`config.mk`:
```
export PLATFORM = asap7
export DESIGN_NAME = uart_tx_fifo
export DESIGN_NICKNAME = d
export VERILOG_FILES = /design/src/rtl/uart_pkg.sv /design/src/rtl/sync_fifo.sv /design/src/rtl/uart_tx_fifo.sv
export SDC_FILE = /design/constraint.sdc
export NUM_CORES = 1
export LEC_CHECK = 0
export CAP_MARGIN = 20
export CORE_ASPECT_RATIO = 1.1
export CORE_UTILIZATION = 53
export CORNER = TC
export DETAILED_ROUTE_END_ITERATION = 10
export DONT_BUFFER_PORTS = 1
export HOLD_SLACK_MARGIN = 3.0
export MAX_ROUTING_LAYER = M5
export PLACE_DENSITY = 0.82
export SETUP_SLACK_MARGIN = 15.0
export SKIP_LAST_GASP = 1
export SYNTH_ARGS = -nofsm -noshare
export SYNTH_HDL_FRONTEND = slang
export SYNTH_SLANG_ARGS = --single-unit
```
`constraint.sdc`:
```
# times in ps, capacitances in fF
create_clock -name clk -period 530 [get_ports clk]
set_input_delay 53 -clock clk [delete_from_list [all_inputs] [get_ports clk]]
set_output_delay 53 -clock clk [all_outputs]
set_load 2 [all_outputs]
```
`src/rtl/uart_pkg.sv`:
```
`default_nettype none
// ============================================================================
// Module      : uart_pkg
// Description : Shared UART types and helpers for the transmitter and the
//               simulation-side baud monitor.
// Revision    : 1.0 - initial release
// ============================================================================
package uart_pkg;

    localparam int UART_DATA_BITS = 8;

    typedef enum logic [2:0] {
        IDLE   = 3'd0,
        START  = 3'd1,
        DATA   = 3'd2,
        PARITY = 3'd3,
        STOP   = 3'd4
    } uart_tx_state_t;

    // Clocks per bit, truncated; widened so large MHz values cannot overflow.
    function automatic int uart_divisor(input int clk_freq_mhz, input int baud_rate);
        longint hz;
        hz = longint'(clk_freq_mhz) * 64'd1_000_000;
        return int'(hz / longint'(baud_rate));
    endfunction

endpackage
`default_nettype wire

```
`src/rtl/sync_fifo.sv`:
```
`default_nettype none
// ============================================================================
// Module      : sync_fifo
// Description : Single-clock FIFO, power-of-two depth, occupancy count.
//               A push is refused while full even if a pop happens alongside.
// Revision    : 1.0 - initial release
// ============================================================================
module sync_fifo #(
    parameter int WIDTH = 8,
    parameter int DEPTH = 8
) (
    input  logic                       clk,
    input  logic                       reset,
    input  logic                       push,
    input  logic [WIDTH-1:0]           push_data,
    input  logic                       pop,
    output logic [WIDTH-1:0]           pop_data,
    output logic                       full,
    output logic                       empty,
    output logic [$clog2(DEPTH+1)-1:0] count
);

    localparam int PTR_W = (DEPTH > 1) ? $clog2(DEPTH) : 1;
    localparam int CNT_W = $clog2(DEPTH + 1);

    logic [WIDTH-1:0] r_mem [DEPTH];
    logic [PTR_W-1:0] r_wr_ptr;
    logic [PTR_W-1:0] r_rd_ptr;
    logic [CNT_W-1:0] r_count;
    logic             w_push_ok;
    logic             w_pop_ok;

    // Pointers wrap naturally; full/empty come only from the count.
    assign full      = (r_count == CNT_W'(DEPTH));
    assign empty     = (r_count == '0);
    assign w_push_ok = push && !full;
    assign w_pop_ok  = pop && !empty;
    assign pop_data  = r_mem[r_rd_ptr];
    assign count     = r_count;

    always_ff @(posedge clk) begin
        if (reset) begin
            r_wr_ptr <= '0;
            r_rd_ptr <= '0;
            r_count  <= '0;
        end else begin
            if (w_push_ok) begin
                r_wr_ptr <= r_wr_ptr + PTR_W'(1);
            end
            if (w_pop_ok) begin
                r_rd_ptr <= r_rd_ptr + PTR_W'(1);
            end
            case ({w_push_ok, w_pop_ok})
                2'b10:   r_count <= r_count + CNT_W'(1);
                2'b01:   r_count <= r_count - CNT_W'(1);
                default: r_count <= r_count;
            endcase
        end
    end

    always_ff @(posedge clk) begin
        if (w_push_ok) begin
            r_mem[r_wr_ptr] <= push_data;
        end
    end

endmodule
`default_nettype wire

```
`src/rtl/uart_tx_fifo.sv`:
```
`default_nettype none
// ============================================================================
// Module      : uart_tx_fifo
// Description : Buffered 8N1 UART transmitter with a write-side FIFO.
//               Define UART_TX_PARITY_EN to add an even-parity bit (8E1).
// Revision    : 1.0 - initial release
// ============================================================================
module uart_tx_fifo
    import uart_pkg::*;
#(
    parameter int CLK_FREQ_MHZ = 27,
    parameter int BAUD_RATE    = 115200,
    parameter int FIFO_DEPTH   = 8
) (
    input  logic                            clk,
    input  logic                            reset,
    input  logic                            wr_valid,
    input  logic [7:0]                      wr_data,
    output logic                            wr_ready,
    output logic                            busy,
    output logic [$clog2(FIFO_DEPTH+1)-1:0] fifo_count,
    output logic                            uart_tx
);

    localparam int DIVISOR = uart_divisor(CLK_FREQ_MHZ, BAUD_RATE);
    localparam int BAUD_W  = (DIVISOR > 1) ? $clog2(DIVISOR) : 1;
    localparam int CNT_W   = $clog2(FIFO_DEPTH + 1);

    localparam logic [BAUD_W-1:0] C_BAUD_LAST = BAUD_W'(DIVISOR - 1);
    localparam logic [2:0]        C_BIT_LAST  = 3'(UART_DATA_BITS - 1);

    uart_tx_state_t   r_state;
    uart_tx_state_t   w_next_state;
    logic [BAUD_W-1:0] r_baud_cnt;
    logic [2:0]        r_bit_cnt;
    logic [7:0]        r_shift;
    logic [7:0]        w_shift_next;
    logic              r_tx;
    logic              w_tx_next;
    logic              w_pop;
    logic              w_baud_done;
    logic              w_last_bit;
    logic [7:0]        w_fifo_data;
    logic              w_fifo_full;
    logic              w_fifo_empty;
    logic [CNT_W-1:0]  w_fifo_count;
`ifdef UART_TX_PARITY_EN
    logic              r_parity;
`endif

    sync_fifo #(
        .WIDTH (8),
        .DEPTH (FIFO_DEPTH)
    ) u_fifo (
        .clk       (clk),
        .reset     (reset),
        .push      (wr_valid),
        .push_data (wr_data),
        .pop       (w_pop),
        .pop_data  (w_fifo_data),
        .full      (w_fifo_full),
        .empty     (w_fifo_empty),
        .count     (w_fifo_count)
    );

    assign w_baud_done = (r_baud_cnt == C_BAUD_LAST);
    assign w_last_bit  = (r_bit_cnt == C_BIT_LAST);

    assign wr_ready   = !w_fifo_full;
    assign fifo_count = w_fifo_count;
    assign busy       = (r_state != IDLE) || (w_fifo_count != '0);
    assign uart_tx    = r_tx;

    always_ff @(posedge clk) begin
        if (reset) begin
            r_state <= IDLE;
        end else begin
            r_state <= w_next_state;
        end
    end

    always_comb begin
        w_next_state = r_state;
        case (r_state)
            IDLE: begin
                if (!w_fifo_empty) begin
                    w_next_state = START;
                end
            end
            START: begin
                if (w_baud_done) begin
                    w_next_state = DATA;
                end
            end
            DATA: begin
                if (w_baud_done && w_last_bit) begin
`ifdef UART_TX_PARITY_EN
                    w_next_state = PARITY;
`else
                    w_next_state = STOP;
`endif
                end
            end
`ifdef UART_TX_PARITY_EN
            PARITY: begin
                if (w_baud_done) begin
                    w_next_state = STOP;
                end
            end
`endif
            STOP: begin
                // Chain straight into the next start bit when data is waiting.
                if (w_baud_done) begin
                    w_next_state = w_fifo_empty ? IDLE : START;
                end
            end
            default: w_next_state = IDLE;
        endcase
    end

    always_comb begin
        w_pop        = 1'b0;
        w_shift_next = r_shift;
        w_tx_next    = 1'b1;
        if (!w_fifo_empty && ((r_state == IDLE) || ((r_state == STOP) && w_baud_done))) begin
            w_pop = 1'b1;
        end
        if ((r_state == DATA) && w_baud_done && !w_last_bit) begin
            w_shift_next = {1'b0, r_shift[7:1]};
        end
        // The line value is chosen from the upcoming state so it is registered glitch-free.
        case (w_next_state)
            START:   w_tx_next = 1'b0;
            DATA:    w_tx_next = w_shift_next[0];
`ifdef UART_TX_PARITY_EN
            PARITY:  w_tx_next = r_parity;
`endif
            default: w_tx_next = 1'b1;
        endcase
    end

    always_ff @(posedge clk) begin
        if (reset) begin
            r_tx       <= 1'b1;
            r_baud_cnt <= '0;
            r_bit_cnt  <= '0;
            r_shift    <= '0;
`ifdef UART_TX_PARITY_EN
            r_parity   <= 1'b0;
`endif
        end else begin
            r_tx <= w_tx_next;
            if ((r_state == IDLE) || w_baud_done) begin
                r_baud_cnt <= '0;
            end else begin
                r_baud_cnt <= r_baud_cnt + BAUD_W'(1);
            end
            if (r_state != DATA) begin
                r_bit_cnt <= '0;
            end else if (w_baud_done) begin
                r_bit_cnt <= r_bit_cnt + 3'd1;
            end
            if (w_pop) begin
                r_shift  <= w_fifo_data;
`ifdef UART_TX_PARITY_EN
                r_parity <= ^w_fifo_data;
`endif
            end else begin
                r_shift <= w_shift_next;
            end
        end
    end

endmodule
`default_nettype wire

```
==> impl_metrics.tcl, run 1 <==
set metrics [dict create \
    cts_tree "built" \
    worstSetupPathType "flip-flop to flip-flop" \
    cts_root_buf "BUFx4" \
    cp-end-kind "flip-flop" \
    synthArstFlopShare_pct 0 \
    ctsHtreeMaxLevel 3 \
    status "finished clean" \
    layout-drive-gt1-share_pct 18.8 \
    floorplan.initialDensity_pct 54.7 \
    internal_power_uw 523 \
    max_cap_violations 0 \
    fin_crit_sh_pct 68.8 \
    grt_usage_pct 10.2 \
    synth_common_cells "100 x DFFHQNx1, 75 x NAND2x1, 58 x NOR2x1" \
    worstMarginPinSlew_ps 249 \
    dp_hpwl_um 769 \
    grt_pass1_wl_mm 1.82 \
    syn_inst 524 \
    cp_cell_sequence "OR4x1 -> OR4x2 -> AOI211x1 -> FAx1 -> INVx1 -> AND5x1 -> OR4x1" \
    final_antenna_net_count 0 \
    fp-row-count 43 \
    core_um2 125 \
    syn_nets 536 \
    syn_area_um2 68.3 \
    drcViolationCount 0 \
    rsz0062_at_grt "no" \
    p_per_area_mw_per_mm2 11000 \
    clockBufferDepth 2 \
    cts_sinks 100 \
    grt_pass1_vias 3900 \
    drt_first_pass_iters 4 \
    syn_to_final_growth_pct 3.33 \
    wl_mm 1.15 \
    setup_viol 0 \
    power_uw 778 \
    fin_nets 522 \
    grt_max_degree 38 \
    peakVddDrop_uv 6370 \
    portBuffers 0 \
    critPathSlowestCell "OR4x2" \
    critical_path.max_fanout 15 \
    grt_overflow 0 \
    post-synth-top-count-cell "DFFHQNx1" \
    drv_slew 0 \
    place.gp.congestion 0.591 \
    swShare_pct 32.7 \
    num_vias 4343 \
    ios 18 \
    critPathBufInv 1 \
    seqPwrFrac_pct 48.8 \
    power.clock.fraction_pct 17.5 \
    crit_required_ps 588 \
    combPwrFrac_pct 33.7 \
    start_kind "flip-flop" \
    syn_area_per_cell_um2 0.130 \
    yosys.area.top_type "DFFHQNx1" \
    min_period_ps 365 \
    hold_class "primary input to flip-flop" \
    drtIter0Drc 107 \
    wl_per_cell_um 1.91 \
    synth-warning-count 1 \
    utilization_pct 56.6 \
    leakage_uw 0.0571 \
    cts_buffers 9 \
    slew_headroom_pct 22.3 \
    hold_viol_final 0 \
    skew_ps 4.72 \
    synth_flop_cell "DFFHQNx1" \
    clk_latency_ps 67 \
    power_switching_uw 255 \
    synth.area.top_cells "DFFHQNx1 43%, NAND2x1 9.6%, NOR2x1 7.4%" \
    synth.ff_latch_count 100 \
    chipWidth_um 12.8 \
    via_per_inst 7.23 \
    crit_path_frequent_cell "OR4x1" \
    synth.distinct_cells 31 \
    synth_top_area_share_pct 42.7 \
    critical-path-max-stage-delay_ps 71 \
    n_antenna_cell 0 \
    die-area_um2 178 \
    clkTransAtPathRegs_ps 29 \
    fin_setup_tns_ps 0 \
    crit_family "simple AND/OR/NAND/NOR gates" \
    crit_arrival_ps 423 \
    seq_area_frac_synth_pct 42.7 \
    fmax_ghz 2.74 \
    die_h_um 13.9 \
]
==> metal layers <==
metal,vias up,track usage [%],wire length [µm],part of all wire (%)
M7,-,-,0,0
M6,0,-,0,0
M5,0,1.53,16,1.4
M4,20,3.13,106,9.2
M3,195,16.1,573,50
M2,2375,17.5,449,39
M1,1753,-,-,-
==> layout by cell type (no fill, tap or decap), drive strengths merged <==
cell type    n
AND2        12
NAND2       75
AO221        6
OA21        26
OR3         16
CKINVDC      1
NOR3         1
AO32         5
AO21        56
OA211        9
AND4        10
AO33         9
NOR2        58
INV         38
BUF         25
AOI21        5
OR4         12
AND5         2
XNOR2        3
DFFHQN     100
XOR2         3
FA           1
NAND3        3
OAI21        8
OR2          5
AOI211       3
AND3        23
==> what timing repair did <==
action	CTS	global route
hold buffers	9	2
setup buffers	0	0
resized for setup	0	0
endpoints found under the hold margin	71	4
==> state kept, by name, summed over array words and instances, names as in the netlist, named ones only <==
register / flops
r_baud_cnt: 8
r_bit_cnt: 3
r_shift: 8
r_state: 3
u_fifo.count: 4
u_fifo.r_mem: 64
u_fifo.r_rd_ptr: 3
u_fifo.r_wr_ptr: 3
uart_tx: 1
==> area by class of cell <==
class                      instances  area [µm²]
tap                               86        2.51
clock buffer                      13        1.66
multi-input combinational        351        34.3
inverter                          36        1.57
fill                             611        54.2
timing repair buffer              12       0.889
clock inverter                     3       0.496
sequential                       100        29.2
==> power groups by stage <==
stage | Combinational, µW | Clock [µW] | Sequential, µW
3_3_place_gp | 253 | 0 | 389
2_1_floorplan | 255 | 0 | 379
5_1_grt | 274 | 144 | 384
3_5_place_dp | 256 | 0 | 390
6_report | 262 | 136 | 380
4_1_cts | 261 | 138 | 380
==> cells by family (layout without fill, tap and decap cells) <==
| kind of cell | Yosys count | count (layout) | share of synthesized area, % |
|---|---|---|---|
| and+or+nand+nor | 217 | 217 | 28.8 |
| AOI/OAI and AO/OA | 127 | 127 | 19.7 |
| DFF | 100 | 100 | 42.7 |
| buffers and inverters | 73 | 64 | 7.11 |
| xor gates and xnor gates | 6 | 6 | 1.41 |
| adders and majority gates | 1 | 1 | 0.299 |
==> final timing paths <==
| path | from | end | slack (ps) | cells past startpoint |
|---|---|---|---|---|
| setup / recovery | r_baud_cnt[5]$_SDFF_PP0_ | u_fifo.count[2]$_SDFFE_PP0P_ | 165 | 7 |
| hold reg to reg | r_bit_cnt[2]$_SDFFE_PP0P_ | r_bit_cnt[2]$_SDFFE_PP0P_ | 62 | 1 |
| hold / removal | reset | u_fifo.count[0]$_SDFFE_PP0P_ | 8 | 2 |
| setup reg to reg | r_baud_cnt[5]$_SDFF_PP0_ | u_fifo.count[2]$_SDFFE_PP0P_ | 165 | 7 |
==> metrics by stage <==
step	cells	instance area [µm²]	hold slack, ps	worst slack, ps
floorplan	524	68.3	58.1	201
global placement	574	67.6	49.3	171
detailed placement	574	67.6	49.8	162
CTS	599	70.4	3.34	165
global route	601	70.6	5.28	150
finish	601	70.6	7.92	165
Power figures use the tool's default switching activity.
==> inputs of run 2 (changes only) <==
--- a/config.mk
+++ b/config.mk
@@ -5,6 +5,7 @@
 export SDC_FILE = /design/constraint.sdc
 export NUM_CORES = 1
 export LEC_CHECK = 0
+export ABC_AREA = 1
 export CAP_MARGIN = 20
 export CORE_ASPECT_RATIO = 1.1
 export CORE_UTILIZATION = 53
==> constraint.sdc (replaced) <==
# times in ps, capacitances in fF
create_clock -name clk -period 340 [get_ports clk]
set_input_delay 34 -clock clk [delete_from_list [all_inputs] [get_ports clk]]
set_output_delay 34 -clock clk [all_outputs]
set_load 2 [all_outputs]
==> impl_metrics.tcl, run 2 <==
set metrics [dict create \
    seqPwrFrac_pct 39.7 \
    crit_arrival_ps 376 \
    drv_slew 0 \
    seqCellArea_um2 29.2 \
    worstSetupPathType "flip-flop to flip-flop" \
    syn_nets 628 \
    chipWidth_um 13.5 \
    leakage_uw 0.0712 \
    utilization_pct 56.8 \
    top_regs "u_fifo.r_mem: 64 flops, r_baud_cnt: 8 flops, r_shift: 8 flops" \
    grt_pass1_vias 4529 \
    ios 18 \
    core_um2 142 \
    start_kind "flip-flop" \
    ctsHtreeMaxLevel 3 \
    synth_flop_cell "DFFHQNx1" \
    die_h_um 14.6 \
    drtIter0Drc 130 \
    swShare_pct 36.8 \
    n_antenna_cell 0 \
    status "finished clean" \
    largest-register "u_fifo.r_mem" \
    pre_cts_ws_ps 22.0 \
    critical_path.max_fanout 16 \
    fin_ws_ps 25.0 \
    final_cell_area_um2 80.4 \
    syn_area_per_cell_um2 0.125 \
    combPwrFrac_pct 44.3 \
    synth_top_area_share_pct 38.0 \
    fin_nets 640 \
    clkTransAtPathRegs_ps 29 \
    synthArstFlopShare_pct 0 \
    cts_buffers 9 \
    post-synth-top-count-cell "INVx1" \
    cp-end-kind "flip-flop" \
    yosys.area.top_type "DFFHQNx1" \
    floorplan.initialDensity_pct 54.2 \
    worstMarginPinSlew_ps 132 \
    seq_area_frac_synth_pct 38.0 \
    final_antenna_net_count 0 \
    cts_tree "built" \
    portBuffers 0 \
    power.clock.fraction_pct 16.0 \
    drt_first_pass_iters 4 \
    setup_viol 0 \
    slew_headroom_pct 58.7 \
    grt_max_degree 34 \
    die-area_um2 197 \
    syn_inst 616 \
    grt_pass1_wl_mm 2.04 \
    placed_area_um2 76.6 \
    hold_viol_final 0 \
    internal_power_uw 909 \
    wl_mm 1.20 \
    peakVddDrop_uv 4310 \
    synth-warning-count 1 \
    clk_latency_ps 67 \
    num_vias 4715 \
    largest_register_ffs 64 \
    dp_hpwl_um 817 \
    hold_class "primary input to flip-flop" \
    max_cap_violations 0 \
    cts_root_buf "BUFx4" \
    grt_overflow 0 \
    power_uw 1440 \
    power_switching_uw 530 \
    grt_usage_pct 10.5 \
    synth.ff_latch_count 100 \
    drcViolationCount 0 \
    syn_area_um2 76.7 \
    p_per_area_mw_per_mm2 17900 \
    multi_input_area_um2 38.3 \
    cts_sinks 100 \
    crit_required_ps 401 \
    fill_cells 708 \
    wl_per_cell_um 1.66 \
    syn_to_final_growth_pct 4.81 \
    synth.distinct_cells 24 \
    fin_crit_sh_pct 92.6 \
    via_per_inst 6.50 \
    skew_ps 4.83 \
    layout_commonest_cell "INVx1" \
    fmax_ghz 3.18 \
    fp-row-count 46 \
    final_cell_mix "110 x INVx1, 98 x DFFHQNx1, 86 x NAND2x1, 84 x OAI21x1, 59 x OA21x2" \
    layout-drive-gt1-share_pct 22.7 \
    clockBufferDepth 2 \
    min_period_ps 315 \
    place.gp.congestion 0.561 \
    synth_common_cells "112 x INVx1, 100 x DFFHQNx1, 87 x NAND2x1" \
    rsz0062_at_grt "yes" \
    synth.area.top_cells "DFFHQNx1 38%, OAI21x1 13%, NAND2x1 9.9%" \
]
run 2: power by group through the flow:
| stage | clock, µW | combinational, µW | sequential (µW) |
|---|---|---|---|
| floorplan | 0 | 583 | 582 |
| global placement | 0 | 609 | 585 |
| detailed placement | 0 | 618 | 587 |
| CTS | 233 | 626 | 570 |
| global route | 244 | 673 | 576 |
| finish | 231 | 638 | 571 |
run 2: cells by family (layout without fill, tap and decap cells):
group                      Yosys count  in the layout  share of synthesized area, %
xor gates and xnor gates             2              2                         0.418
buffers and inverters              145            162                          12.3
AOI/OAI and AO/OA                  188            188                          26.7
and+or+nand+nor                    180            180                          22.2
DFF                                100            100                          38.0
adders and majority gates            1              1                         0.266
run 2: final timing paths:
check / end / slack, ps / startpoint / cells after the start
max: u_fifo.r_mem[0][6]$_DFFE_PP_ / 25 / u_fifo.count[2]$_SDFFE_PP0P_ / 10
min reg2reg: flip-flop / 59 / u_fifo.r_rd_ptr[2]$_SDFFE_PP0P_ / 2
min: u_fifo.r_mem[3][1]$_DFFE_PP_ / 15 / wr_data[1] / 3
max reg2reg: u_fifo.r_mem[0][6]$_DFFE_PP_ / 25 / u_fifo.count[2]$_SDFFE_PP0P_ / 10
run 2: cell type report:
cell class                 instances  share of cell area (%)
clock buffer                      15                    2.57
clock inverter                     1                  0.0906
timing repair buffer              31                    3.59
tap                               92                    3.34
multi-input combinational        371                    47.6
inverter                         115                    6.49
sequential                       100                    36.3
run 2: critical path: stages, from the launching register on:
cell      delay, ps
DFFHQNx2         82
INVx6            17
NOR2x2           17
NAND2x2          19
NAND2x2          24
INVx6            17
NAND2x2          13
OR3x1            29
BUFx3            36
NAND2x1          26
OAI21x1          14
run 2: repair_timing:
item                       in CTS  in global routing
hold buffers                   12                  0
resized for setup               0                  5
hold endpoints to repair       85                  0
setup endpoints to repair       0                 16
setup buffers                   0                  6
run 2: per-stage QoR:
stage	hold slack, ps	TNS, ps	instances
CTS	13.7	0	719
floorplan	55.2	-6.59	616
finish	14.7	0	725
detailed placement	31.5	0	691
global route	12.9	0	725
global placement	31.3	0	691
run 2: layer usage:
metal  GRT usage, %  wire, µm
M5             1.69        15
M7                -         0
M4             2.79        99
M3             16.9       620
M2             17.8       466
M6                -         0
